<file path="config.mk">
export PLATFORM = asap7
export DESIGN_NAME = in_port_buffer
export DESIGN_NICKNAME = d
export VERILOG_FILES = /design/src/rtl/in_port_buffer.sv
export SDC_FILE = /design/constraint.sdc
export NUM_CORES = 1
export LEC_CHECK = 0
export ABC_AREA = 1
export BUFFER_PORTS_ARGS = -buffer_cell BUFx2_ASAP7_75t_R
export CORE_ASPECT_RATIO = 0.5
export CORE_UTILIZATION = 40
export CORNER = TC
export CTS_CLUSTER_SIZE = 8
export DETAILED_ROUTE_END_ITERATION = 7
export GPL_ROUTABILITY_DRIVEN = 0
export GPL_TIMING_DRIVEN = 0
export PLACE_DENSITY = 0.56
export SYNTH_ARGS = -nofsm -noshare
export SYNTH_HDL_FRONTEND = slang
export SYNTH_SLANG_ARGS = --single-unit
</file>
<file path="constraint.sdc">
# times in ps, capacitances in fF
create_clock -name clk -period 610 [get_ports clk]
set_input_delay 122 -clock clk [delete_from_list [all_inputs] [get_ports clk]]
set_output_delay 122 -clock clk [all_outputs]
set_load 5 [all_outputs]
</file>
<file path="src/rtl/in_port_buffer.sv">
// Per-input-port packet buffer for the MAZE mesh router.
// Holds accepted packets with their [N,W,S,E,B] route vectors and presents the
// head entry to the output arbiters. Each pending direction clears when granted;
// the head retires once every requested direction has been served.
module in_port_buffer #(
  parameter int unsigned DEPTH  = 4,
  parameter int unsigned DATA_W = 32
) (
  input  logic                         clk,
  input  logic                         rst,
  input  logic                         in_valid,
  output logic                         in_ready,
  input  logic [DATA_W-1:0]            in_data,
  input  logic [4:0]                   in_route_req,
  output logic [4:0]                   out_req,
  output logic [DATA_W-1:0]            out_data,
  input  logic [4:0]                   out_grant,
  output logic [$clog2(DEPTH+1)-1:0]   occupancy,
  output logic                         drop_pulse
);

  localparam int unsigned PTR_W = $clog2(DEPTH);
  localparam int unsigned CNT_W = $clog2(DEPTH+1);

  logic [DATA_W-1:0] data_mem [DEPTH];
  logic [4:0]        pend_mem [DEPTH];

  logic [PTR_W-1:0]  wr_ptr;
  logic [PTR_W-1:0]  rd_ptr;
  logic [CNT_W-1:0]  count;

  logic              nonempty;
  logic              accept;
  logic              store;
  logic              drop;
  logic [4:0]        eff;
  logic [4:0]        remain;
  logic              pop;

  // Head presentation: a mux over stored registers, blanked while empty.
  assign nonempty  = (count != '0);
  assign out_req   = nonempty ? pend_mem[rd_ptr] : 5'b0;
  assign out_data  = nonempty ? data_mem[rd_ptr] : '0;
  assign occupancy = count;
  assign in_ready  = (count != CNT_W'(DEPTH));

  // Push classification: zero-route packets are accepted but never stored.
  assign accept = in_valid & in_ready;
  assign store  = accept & (|in_route_req);
  assign drop   = accept & ~(|in_route_req);

  // Serve: only grants on pending directions count; out_req is 0 when empty.
  assign eff    = out_grant & out_req;
  assign remain = out_req & ~eff;
  assign pop    = (eff != 5'b0) && (remain == 5'b0);

  // Entry storage; the head write and tail write never alias (full blocks push).
  always_ff @(posedge clk) begin
    if (eff != 5'b0) begin
      pend_mem[rd_ptr] <= remain;
    end
    if (store) begin
      data_mem[wr_ptr] <= in_data;
      pend_mem[wr_ptr] <= in_route_req;
    end
  end

  // Pointers, count and the drop pulse.
  always_ff @(posedge clk or posedge rst) begin
    if (rst) begin
      wr_ptr     <= '0;
      rd_ptr     <= '0;
      count      <= '0;
      drop_pulse <= 1'b0;
    end else begin
      drop_pulse <= drop;
      if (store) begin
        wr_ptr <= wr_ptr + PTR_W'(1);
      end
      if (pop) begin
        rd_ptr <= rd_ptr + PTR_W'(1);
      end
      case ({store, pop})
        2'b10:   count <= count + CNT_W'(1);
        2'b01:   count <= count - CNT_W'(1);
        default: count <= count;
      endcase
    end
  end

endmodule

</file>
### Word-level counts from Yosys, hierarchy flattened

Memory sizes are Yosys's and may differ from the RTL's.
Index checks and enable logic that the tools add are counted.

* memory bits (writable): 148
* register bits after elaboration: 8
* word-level logic and storage cells: 33
* memories: 2

Memories
* data_mem: words 4, width 32, rd ports 1, clocked after memory_dff 0, wr ports 1, line 25 `logic [DATA_W-1:0] data_mem [DEPTH];`
* pend_mem: words 4, width 5, rd ports 1, clocked after memory_dff 0, wr ports 2, line 26 `logic [4:0] pend_mem [DEPTH];`

* reduce and logical (&&, ||, !) cells: 6
* muxes and demuxes: 7
* bitwise gates (word level): 7
* add/subtract/negate cells: 4
* eq/ne operators: 3

Operator list (number)
* $mux W32: 1
* $and A5 B5 Y5: 2
* $pmux W3 S2: 1
* $logic_not A5 Y1: 1
* $mux W5: 1
* $not A5 Y5: 1
* $reduce_bool A5 Y1: 1
* $reduce_or A5 Y1: 1
* $add A2 B1 Y2 const B: 2
* $mux W1: 4
* $add A3 B1 Y3 const B: 1
* $and A1 B1 Y1: 3
* $ne A3 B3 Y1 const B: 1
* $reduce_bool A3 Y1: 1
* $sub A3 B1 Y3 const B: 1
* $eq A2 B1 Y1 const B: 1
* $eq A2 B2 Y1 const B: 1
* $reduce_bool A2 Y1: 1
* $logic_and A1 B1 Y1: 1
* $not A1 Y1: 1

### Longest topological paths before layout

Gate-level depths: netlist (run 1).

* depth after elaboration: 9
* mapped depth: 13

### Worst setup path before layout (run 1)

Ideal clock, no wire load.

* path kind: reg-to-output
* from: register rd_ptr[0]
* to: output out_data[10]
* arrival time: 254.0 ps
* path buffers: 2
* slack: 234.0 ps
* stages on the path, launching flop included: 7
* cells stage by stage: DFFASRHQNx1 -> BUFx4f -> AND2x2 -> INVx1 -> BUFx2 -> OA22x2 -> AOI21x1

* longest elaborated chain between the ends: 2

RTL lines
* start, declared: line 29 `logic [PTR_W-1:0] rd_ptr;`
* start signal, assigned: line 81 `rd_ptr <= rd_ptr + PTR_W'(1);`
* $mem_v2 Z4 W32
* $mux W32: line 43 `assign out_data = nonempty ? data_mem[rd_ptr] : '0;`
* end, declared: line 16 `output logic [DATA_W-1:0] out_data,`

Every way passes these cells.

### Final worst setup path (run 1)

* from: register rd_ptr[0]
* to: output out_data[14]

Same word-level chain as after synthesis.

==> metrics list, run 1 <==
- Outcome: completed
* Maxcap violations: 0
- A synthesized cell averages 0.137 µm².
* Max IR drop VDD: 5.35 mV
- Combinational Power Share: between 40 and 50%
- The most numerous cell type found on the critical path is BUFx2.
- Slew headroom: 76.5%
- Post-CTS Repair Setup Buffers: 0
* Sort of element at the start of the critical path: register
* RSZ-0062 raised after global routing: no
- The share of synthesized area in the top cell type comes to 40.6%.
* Worst-case clock buffer depth: 2
* Internal power: around 1.3 mW
* Fraction of the yosys area taken by sequential cells: between 40% and 50%
- Vias post-DR: 7438
* Endpoint arrival time on the critical path: between 300 and 400 ps
- Summing every instance area after synthesis gives roughly 110 µm².
- Synthesis handed over a netlist of 776 instances.
- For this run, the number of Yosys warnings is 1.
* Clock tree skew after final layout: 7.75 ps
* Full die area: 339 µm²
- Clock sink count: 156
* Top fanout value on the critical path: 10
- Area Overhead vs Synth: 16.2%
- Highest attainable clock frequency: 1.96 GHz
- Number of distinct library cell variants in the gate-level netlist after synthesis: 30
* Antenna diodes: 0
- Initial Util: 40.8%
* Sequential cell fraction of total power: 33.1%
* Floorplan Core Area: about 260 µm²
* Hold buffer count at CTS: 0
- Horizontal extent of the die: 25.1 µm
- For the pin with the worst max-slew slack, the measured transition is roughly 75 ps.
- Violation count after the first detailed-route iteration: 108
* Worst setup path class: reg2out
* Final non-filler cell area: 124 µm²
- In this run switching power makes up 38.5% of total power.
* Top cell type by total area after synthesis: DFFHQNx1
- H-tree levels: 4
- In this run the clock root is driven by a BUFx8.
- Clock group share of total power: between 10% and 20%
- Leakage Power: 104 nW
* Global-route total usage across every layer: between 8 and 9%
- Of the available clock period, the critical path in the final layout requires 83.7%.
- Among cell families on the critical path, the largest total delay comes from buffers and inverters.
- Commonest non-fill, non-tap cell in the layout: NOR2x1
- Global routing finished with a remaining overflow of 0.
- Routed WL per cell: 2.48 µm
- Number of buffers inserted by port buffering: 86
* Clock transition at the registers of the reported paths: about 13 ps
- Placement row count: 42
* Most frequent cells in the layout: NOR2x1 (176), DFFHQNx1 (148), AO21x1 (145)
* Maximum cell stage delay along the critical path: 88 ps
- Insertion delay of the later-clocked pin in the worst-skew pair: 80 ps
- Vias per cell: approximately 7.6
- Placed wire-length estimate after detailed placement: 1680 µm
- Power spread over the standard cell area amounts to 16600 nW/µm².
- Worst min path class: in2async
- Min Tclk post-route: roughly 500 ps
- Worst path required time: 488 ps
- In this run the power spent charging and discharging nets is 0.788 mW.
* Post-DRT Antenna Nets: 0
- The hold violation count in the final report was 0.
- Worst reg-to-reg path cell count: 11
- The routed design has 2440 µm of wire.
* Total I/O pin count: slightly below 90
* DRC errors left: 0
- Wire length of the first global-routing pass: ~3700 µm
* Cells traversed along the worst timing path: BUFx4f, AND2x2, INVx1, BUFx2, OA22x2, AOI21x1, BUFx2
- Of all flip-flops after synthesis, the portion carrying an async set or reset was 5.13%.
- Sum of negative setup slack: 0 ps
- In this run the critical register-to-register path is launched from rd_ptr[0]$_DFFE_PP0P_.
- Setup violations remaining at the end of the flow were counted as 0.
- The post-route netlist has between 20 and 30% of its cells at a drive strength greater than 1.
- Standard cell area after detailed placement: 115 µm²
- Most frequently used flop master after synthesis: DFFHQNx1
- CTS tree: done
- Buf/Inv on CP: 4
* Total CTS buffers: 17
- The pre-antenna-repair detailed-routing pass consisted of 3 iterations.
- The endpoint identified for the worst register-to-register timing path is occupancy[1]$_DFFE_PP0P_.
- The worst setup path is captured at an output port.
* Largest cells by area after synthesis: DFFHQNx1 (41%), NOR2x1 (14%), AO21x1 (12%)
- Across all register-to-register paths, the minimum setup slack is 231 ps.
- After clock tree synthesis, the repair step resized 0 gates.
* DIE HEIGHT: 13.5 µm
- Number of nets in the final layout: slightly above 900
- Max-slew violation count: 0
* Synthesized flop and latch total: 156
- Pin count of the biggest net entering global routing: 17
- Critical Path Slowest Stage Cell: DFFASRHQNx1
* Vias in the first global route: 6908
-- registers in the layout, indices dropped and copies added (netlist names) --
name and cells:
occupancy 3, data_mem 128, wr_ptr 2, drop_pulse 1, pend_mem 20, rd_ptr 2
-- synth_stat cells, types with 3 or more instances --
| cell type | instances |
|---|---|
| BUFx2 | 49 |
| AOI22x1 | 3 |
| AO21x1 | 145 |
| AND3x1 | 4 |
| DFFHQNx1 | 148 |
| OA22x2 | 64 |
| AND2x2 | 4 |
| INVx1 | 29 |
| NOR2x2 | 9 |
| OA21x2 | 5 |
| NOR2x1 | 176 |
| NAND2x1 | 17 |
| OAI21x1 | 32 |
| XOR2x2 | 3 |
| DFFASRHQNx1 | 8 |
| AOI21x1 | 38 |
| NAND3x1 | 6 |
| OR3x1 | 20 |
-- final cells by class --
cell class,instances,area (µm²)
buffer,53,4.16
clock buffer,28,7.64
clock inverter,3,0.539
fill,1374,137
inverter,32,1.47
multi-input combinational,534,54.5
sequential,156,46.2
tap,84,2.45
tie,8,0.350
timing repair buffer,86,6.27
-- routing by layer --
layer,track usage [%],wire length [µm],up-vias
M3,16.2,1080,359
M5,3.04,102,0
M4,2.62,152,97
M1,-,-,2854
M7,0,0,-
M6,0,0,0
M2,22.3,1110,4128
-- worst max path at each step --
| stage | to | startpoint | slack, ps | cells past startpoint |
|---|---|---|---|---|
| 5_1_grt | out_data[26] | rd_ptr[0]$_DFFE_PP0P_ | 79 | 7 |
| 3_3_place_gp | pend_mem[1][0]$_DFFE_PP_ | in_route_req[4] | 177 | 8 |
| 3_5_place_dp | pend_mem[1][2]$_DFFE_PP_ | in_route_req[4] | 175 | 8 |
| 2_1_floorplan | out_data[10] | rd_ptr[0]$_DFFE_PP0P_ | 234 | 6 |
| 4_1_cts | out_data[26] | rd_ptr[0]$_DFFE_PP0P_ | 95 | 7 |
| 6_report | out_data[14] | rd_ptr[0]$_DFFE_PP0P_ | 99 | 7 |
-- power by group through the flow --
stage	combinational [mW]	sequential, mW	clock, mW
finish	0.969	0.677	0.401
global route	1.02	0.685	0.414
CTS	0.976	0.677	0.405
detailed placement	0.972	0.686	0
global placement	0.970	0.684	0
floorplan	0.801	0.674	0
-- per-stage QoR --
| stage | worst slack, ps | power, mW | hold slack [ps] | utilization [%] | cells |
|---|---|---|---|---|---|
| 4_1_cts | 95.4 | 2.06 | 58.3 | 47.4 | 984 |
| 5_1_grt | 78.7 | 2.12 | 57.0 | 47.4 | 984 |
| 2_1_floorplan | 234 | 1.48 | 63.7 | - | 783 |
| 6_report | 99.5 | 2.05 | 59.2 | 47.4 | 984 |
| 3_3_place_gp | 177 | 1.65 | 65.4 | 44.2 | 953 |
| 3_5_place_dp | 175 | 1.66 | 66.2 | 44.2 | 953 |
-- logic make-up after synthesis --
logic type	synth area share (%)
flip-flops	43.4
AO/OA/AOI/OAI	29.4
XOR/XNOR	0.782
AND/OR/NAND/NOR	21.0
buffers and inverters	5.29
other	0.0411
Note: power is estimated with default switching activity, not from simulation.
==> inputs of run 2 (changes only) <==
--- a/config.mk
+++ b/config.mk
@@ -5,7 +5,7 @@
 export SDC_FILE = /design/constraint.sdc
 export NUM_CORES = 1
 export LEC_CHECK = 0
-export ABC_AREA = 1
+export ABC_AREA = 0
 export BUFFER_PORTS_ARGS = -buffer_cell BUFx2_ASAP7_75t_R
 export CORE_ASPECT_RATIO = 0.5
 export CORE_UTILIZATION = 40
@@ -14,7 +14,7 @@
 export DETAILED_ROUTE_END_ITERATION = 7
 export GPL_ROUTABILITY_DRIVEN = 0
 export GPL_TIMING_DRIVEN = 0
-export PLACE_DENSITY = 0.56
+export PLACE_DENSITY = 0.58
 export SYNTH_ARGS = -nofsm -noshare
 export SYNTH_HDL_FRONTEND = slang
 export SYNTH_SLANG_ARGS = --single-unit
==> constraint.sdc (replaced) <==
# times in ps, capacitances in fF
create_clock -name clk -period 451 [get_ports clk]
set_input_delay 90.2 -clock clk [delete_from_list [all_inputs] [get_ports clk]]
set_output_delay 90.2 -clock clk [all_outputs]
set_load 5 [all_outputs]
==> metrics list, run 2 <==
- The flow ran to the end, and the final reports show no timing, DRC or antenna violations.
- The total congestion overflow after global routing is 0 (unchanged).
* M4 Track Usage GR: 2.99% (+0.37 points)
- Worst-case setup margin in the final layout: 19.2 ps (-80.3 ps)
* Async set or reset register ratio after synthesis: 5.13% (unchanged)
- The M2 wire length was 1200 µm (+7.6%).
* Vias per cell: 7.43 (-1.7%)
- By area, the combinational part of the netlist is dominated by compound AO/OA/AOI/OAI gates.
- The share of the synthesized area in the top cell type is 38.9% (-1.7 points).
- The clock latency reported for the late side of the worst-skew pair is 80 ps (about the same).
* Wire length of the first global-routing pass: 4040 µm (+8.9%)
- The diode insertion count for antenna repair was 0 (unchanged).
- The DRC violation total after the first TritonRoute iteration is 132 (+22%).
- DRC errors left: 0 (unchanged)
* Worst setup path class: reg2out
* Most numerous cell in the Yosys netlist: AO21x1
* Final clock period utilization by the worst path: 95.7%
- Total I/O pin count: 87 (unchanged)
* Finish-stage setup viols: 0 (unchanged)
* Max IR drop VDD: 7.25 mV (+35%)
* Leakage Power: 114 nW (+9.4%)
- Synthesized flop and latch total: 156 (unchanged)
- Floorplan Core Area: 273 µm² (+4.5%)
* Post-CTS Repair Setup Buffers: 0 (unchanged)
* Final non-filler cell area: 127 µm² (+2.9%)
- CTS tree: done
- Worst min path class: in2async
* Top cell type by total area after synthesis: DFFHQNx1
* Routed WL per cell: 2.41 µm (-3.1%)
* Max-slew violation count: 0 (unchanged)
- Total wire length: 2650 µm (+8.6%)
- The share of post-route cells with drive strength above 1 is 40.8% (+12 points).
* Top cell by count, worst path: BUFx2
- Number of warnings printed during yosys synthesis: 1 (unchanged)
- In the layout the commonest cells are AO21x1 (169), DFFHQNx1 (148), BUFx2 (130).
- Mean Syn Cell Area: 0.123 µm² (-9.9%)
- The net count of the finished layout came to 1053 (+13%).
- Full die area: 352 µm² (+3.8%)
- The M2 capacity usage during global routing is 23.3% (+1.1 points).
* Syn Std Cell Area: 111 µm² (+4.3%)
* Largest cells by area after synthesis: DFFHQNx1 (39%), AO21x1 (13%), OA211x2 (9.3%)
- The number of placement rows is 43 (+2.4%).
* Simple-Gate Fraction of Synth Area: 20.7% (-0.29 points)
* Maximum cell stage delay along the critical path: 77 ps (-10 ps)
- The number of iterations in the first detailed-routing pass was 3 (unchanged).
- The max-cap check violation count was 0 (unchanged).
* Most common library cells after synthesis: AO21x1 (169), DFFHQNx1 (148), INVx1 (94)
* Clock tree skew after final layout: 6.44 ps (-1.31 ps)
* Sum of negative setup slack: 0 ps (unchanged)
- The die extent in y came to 13.8 µm (+1.8%).
* Standard cell area after detailed placement: 120 µm² (+4.0%)
- The register with the most flip-flops in the final layout is data_mem.
- Number of distinct library cell variants in the gate-level netlist after synthesis: 26 (-13%)
- The library cell used most frequently in the layout, excluding fill and tap cells, is AO21x1.
- The adder and majority gate portion of the synthesized area is 0% (unchanged).
* Vias in the first global route: 7706 (+12%)
- Clock sink count: 156 (unchanged)
- In the synthesized netlist the dominant register cell turns out to be DFFHQNx1.
- Placed wire-length estimate after detailed placement: 1880 µm (+12%)
* Worst-case clock buffer depth: 2 (unchanged)
* Global-route total usage across every layer: 9.29% (+0.30 points)
- Slew headroom: 77.2% (+0.75 points)
* Number of buffers inserted by port buffering: 86 (unchanged)
- Critical Path Slowest Stage Cell: DFFASRHQNx1
* Number of standard cells after synthesis: 898 (+16%)
* Share of the synthesized netlist area taken by xor and xnor gates: 0.723% (-0.058 points)
- The hold violation count in the final report is 0 (unchanged).
- Cells traversed along the worst timing path: BUFx2, BUFx2, OA211x2, OA21x2, BUFx2
- Pre-CTS setup slack: 39.7 ps (-136 ps)
* Highest attainable clock frequency: 2.32 GHz
- The pin count of the biggest net entering global routing is 19 (+2).
* RSZ-0062 raised after global routing: no
- Sort of element at the start of the critical path: register
* Min Tclk post-route: roughly 430 ps
* Worst path required time: 361 ps (-127 ps)
- Busiest layer in global routing: M2
- Fraction of the yosys area taken by sequential cells: 41.7% (-1.8 points)
* Actual slew at the worst max-slew pin: 72.8 ps (-2.39 ps)
* Total CTS buffers: 17 (unchanged)
- The die width is 25.5 µm (+1.9%).
- The number of vias in the routed layout was 8192 (+10%).
- The tree is rooted in a BUFx8.
- STA classifies the critical path endpoint as an output port.
- M3 wire length: 1160 µm (+8.2%)
* M3 demand-to-capacity share in global routing: 16.6% (+0.40 points)
* Clock transition at the registers of the reported paths: 13 ps (about the same)
- Routed length on M4: 212 µm (+39%)
* Endpoint arrival time on the critical path: 342 ps (-47 ps)
* Max reg flops: 128 (unchanged)
- The power per standard cell area is 22800 nW/µm² (+38%).
* Area Overhead vs Synth: 14.6%
- The post-detailed-route count of antenna-violating nets is 0 (unchanged).
* Fill cells: 1445 (+5.2%)
* H-tree levels: 4 (unchanged)
* Top fanout value on the critical path: 10 (unchanged)
- The initial core utilization was 40.6% (-0.11 points).
* Post-synthesis compound-gate area fraction: 28.6% (-0.80 points)
[run 2: cell count changes in the layout (fill, tap and decap cells not counted), sizes merged, moves of 31 or more]
cell,before,now
OA22,64,0
NAND2,19,78
AOI21,38,0
INV,34,94
AND2,5,89
NOR2,185,69
OAI21,32,1
OA21,5,52
OA211,0,88
[run 2: cell type report]
class / instances / area [µm²] / area share [%]
buffer: 61 / 5.31 / 4.18
clock buffer: 27 / 6.78 / 5.34
inverter: 94 / 4.11 / 3.24
multi-input combinational: 584 / 55.5 / 43.7
sequential: 156 / 46.2 / 36.4
tap: 86 / 2.51 / 1.97
tie: 8 / 0.350 / 0.275
timing repair buffer: 86 / 6.27 / 4.93
[run 2: critical path, delay by kind of cell, from the launching register on]
kind                   cells  cell delay [ps]
flip-flops                 1               77
AO/OA/AOI/OAI              2               72
buffers and inverters      3              109
[run 2: routing by layer]
layer	vias to the layer above	share of wire [%]
M6	0	0
M4	94	8.0
M5	0	3.1
M7	-	0
M2	4485	45
M3	419	44
M1	3194	-
[run 2: cell families (layout without fill, tap and decap cells)]
group                     after synthesis  count (layout)
buffers and inverters                 157             268
xor gates and xnor gates                5               5
other                                   1               8
AOI/OAI and AO/OA                     318             318
DFF                                   156             156
and+or+nand+nor                       261             261
[run 2: power breakdown]
part	total [mW]	switching [mW]	leakage (nW)	internal (mW)
clock	0.478	0.168	10.4	0.311
sequential	0.886	0.112	35.3	0.774
combinational	1.53	0.803	67.9	0.728
total	2.90	1.08	114	1.81
[run 2: timing repair]
| item | 4_1_cts | 5_1_grt |
|---|---|---|
| resized for setup | 21 | 2 |
| endpoints found under the setup margin | 35 | 32 |
| pin swaps | 1 | 0 |
| hold buffers | 0 | 0 |
[run 2: worst paths after layout]
check | start | end | slack [ps] | cells past startpoint
min | rst | occupancy[2]$_DFFE_PP0P_ | 24 | 2
max reg2reg | rd_ptr[1]$_DFFE_PP0P_ | occupancy[1]$_DFFE_PP0P_ | 76 | 8
min reg2reg | data_mem[3][10]$_DFFE_PP_ | data_mem[3][10]$_DFFE_PP_ | 65 | 2
max | rd_ptr[1]$_DFFE_PP0P_ | out_data[30] | 19 | 5
min in group clk | in_data[19] | data_mem[2][19]$_DFFE_PP_ | 37 | 2
max in group asynchronous | rst | wr_ptr[0]$_DFFE_PP0P_ | 401 | 2
[run 2: metrics by stage]
step,util (%),cells,hold slack (ps),total power [mW]
floorplan,-,905,63.3,2.14
global placement,44.0,1077,64.6,2.41
detailed placement,44.0,1077,64.5,2.42
CTS,46.6,1103,22.7,2.91
global route,46.6,1102,23.1,3.00
finish,46.6,1102,24.4,2.90
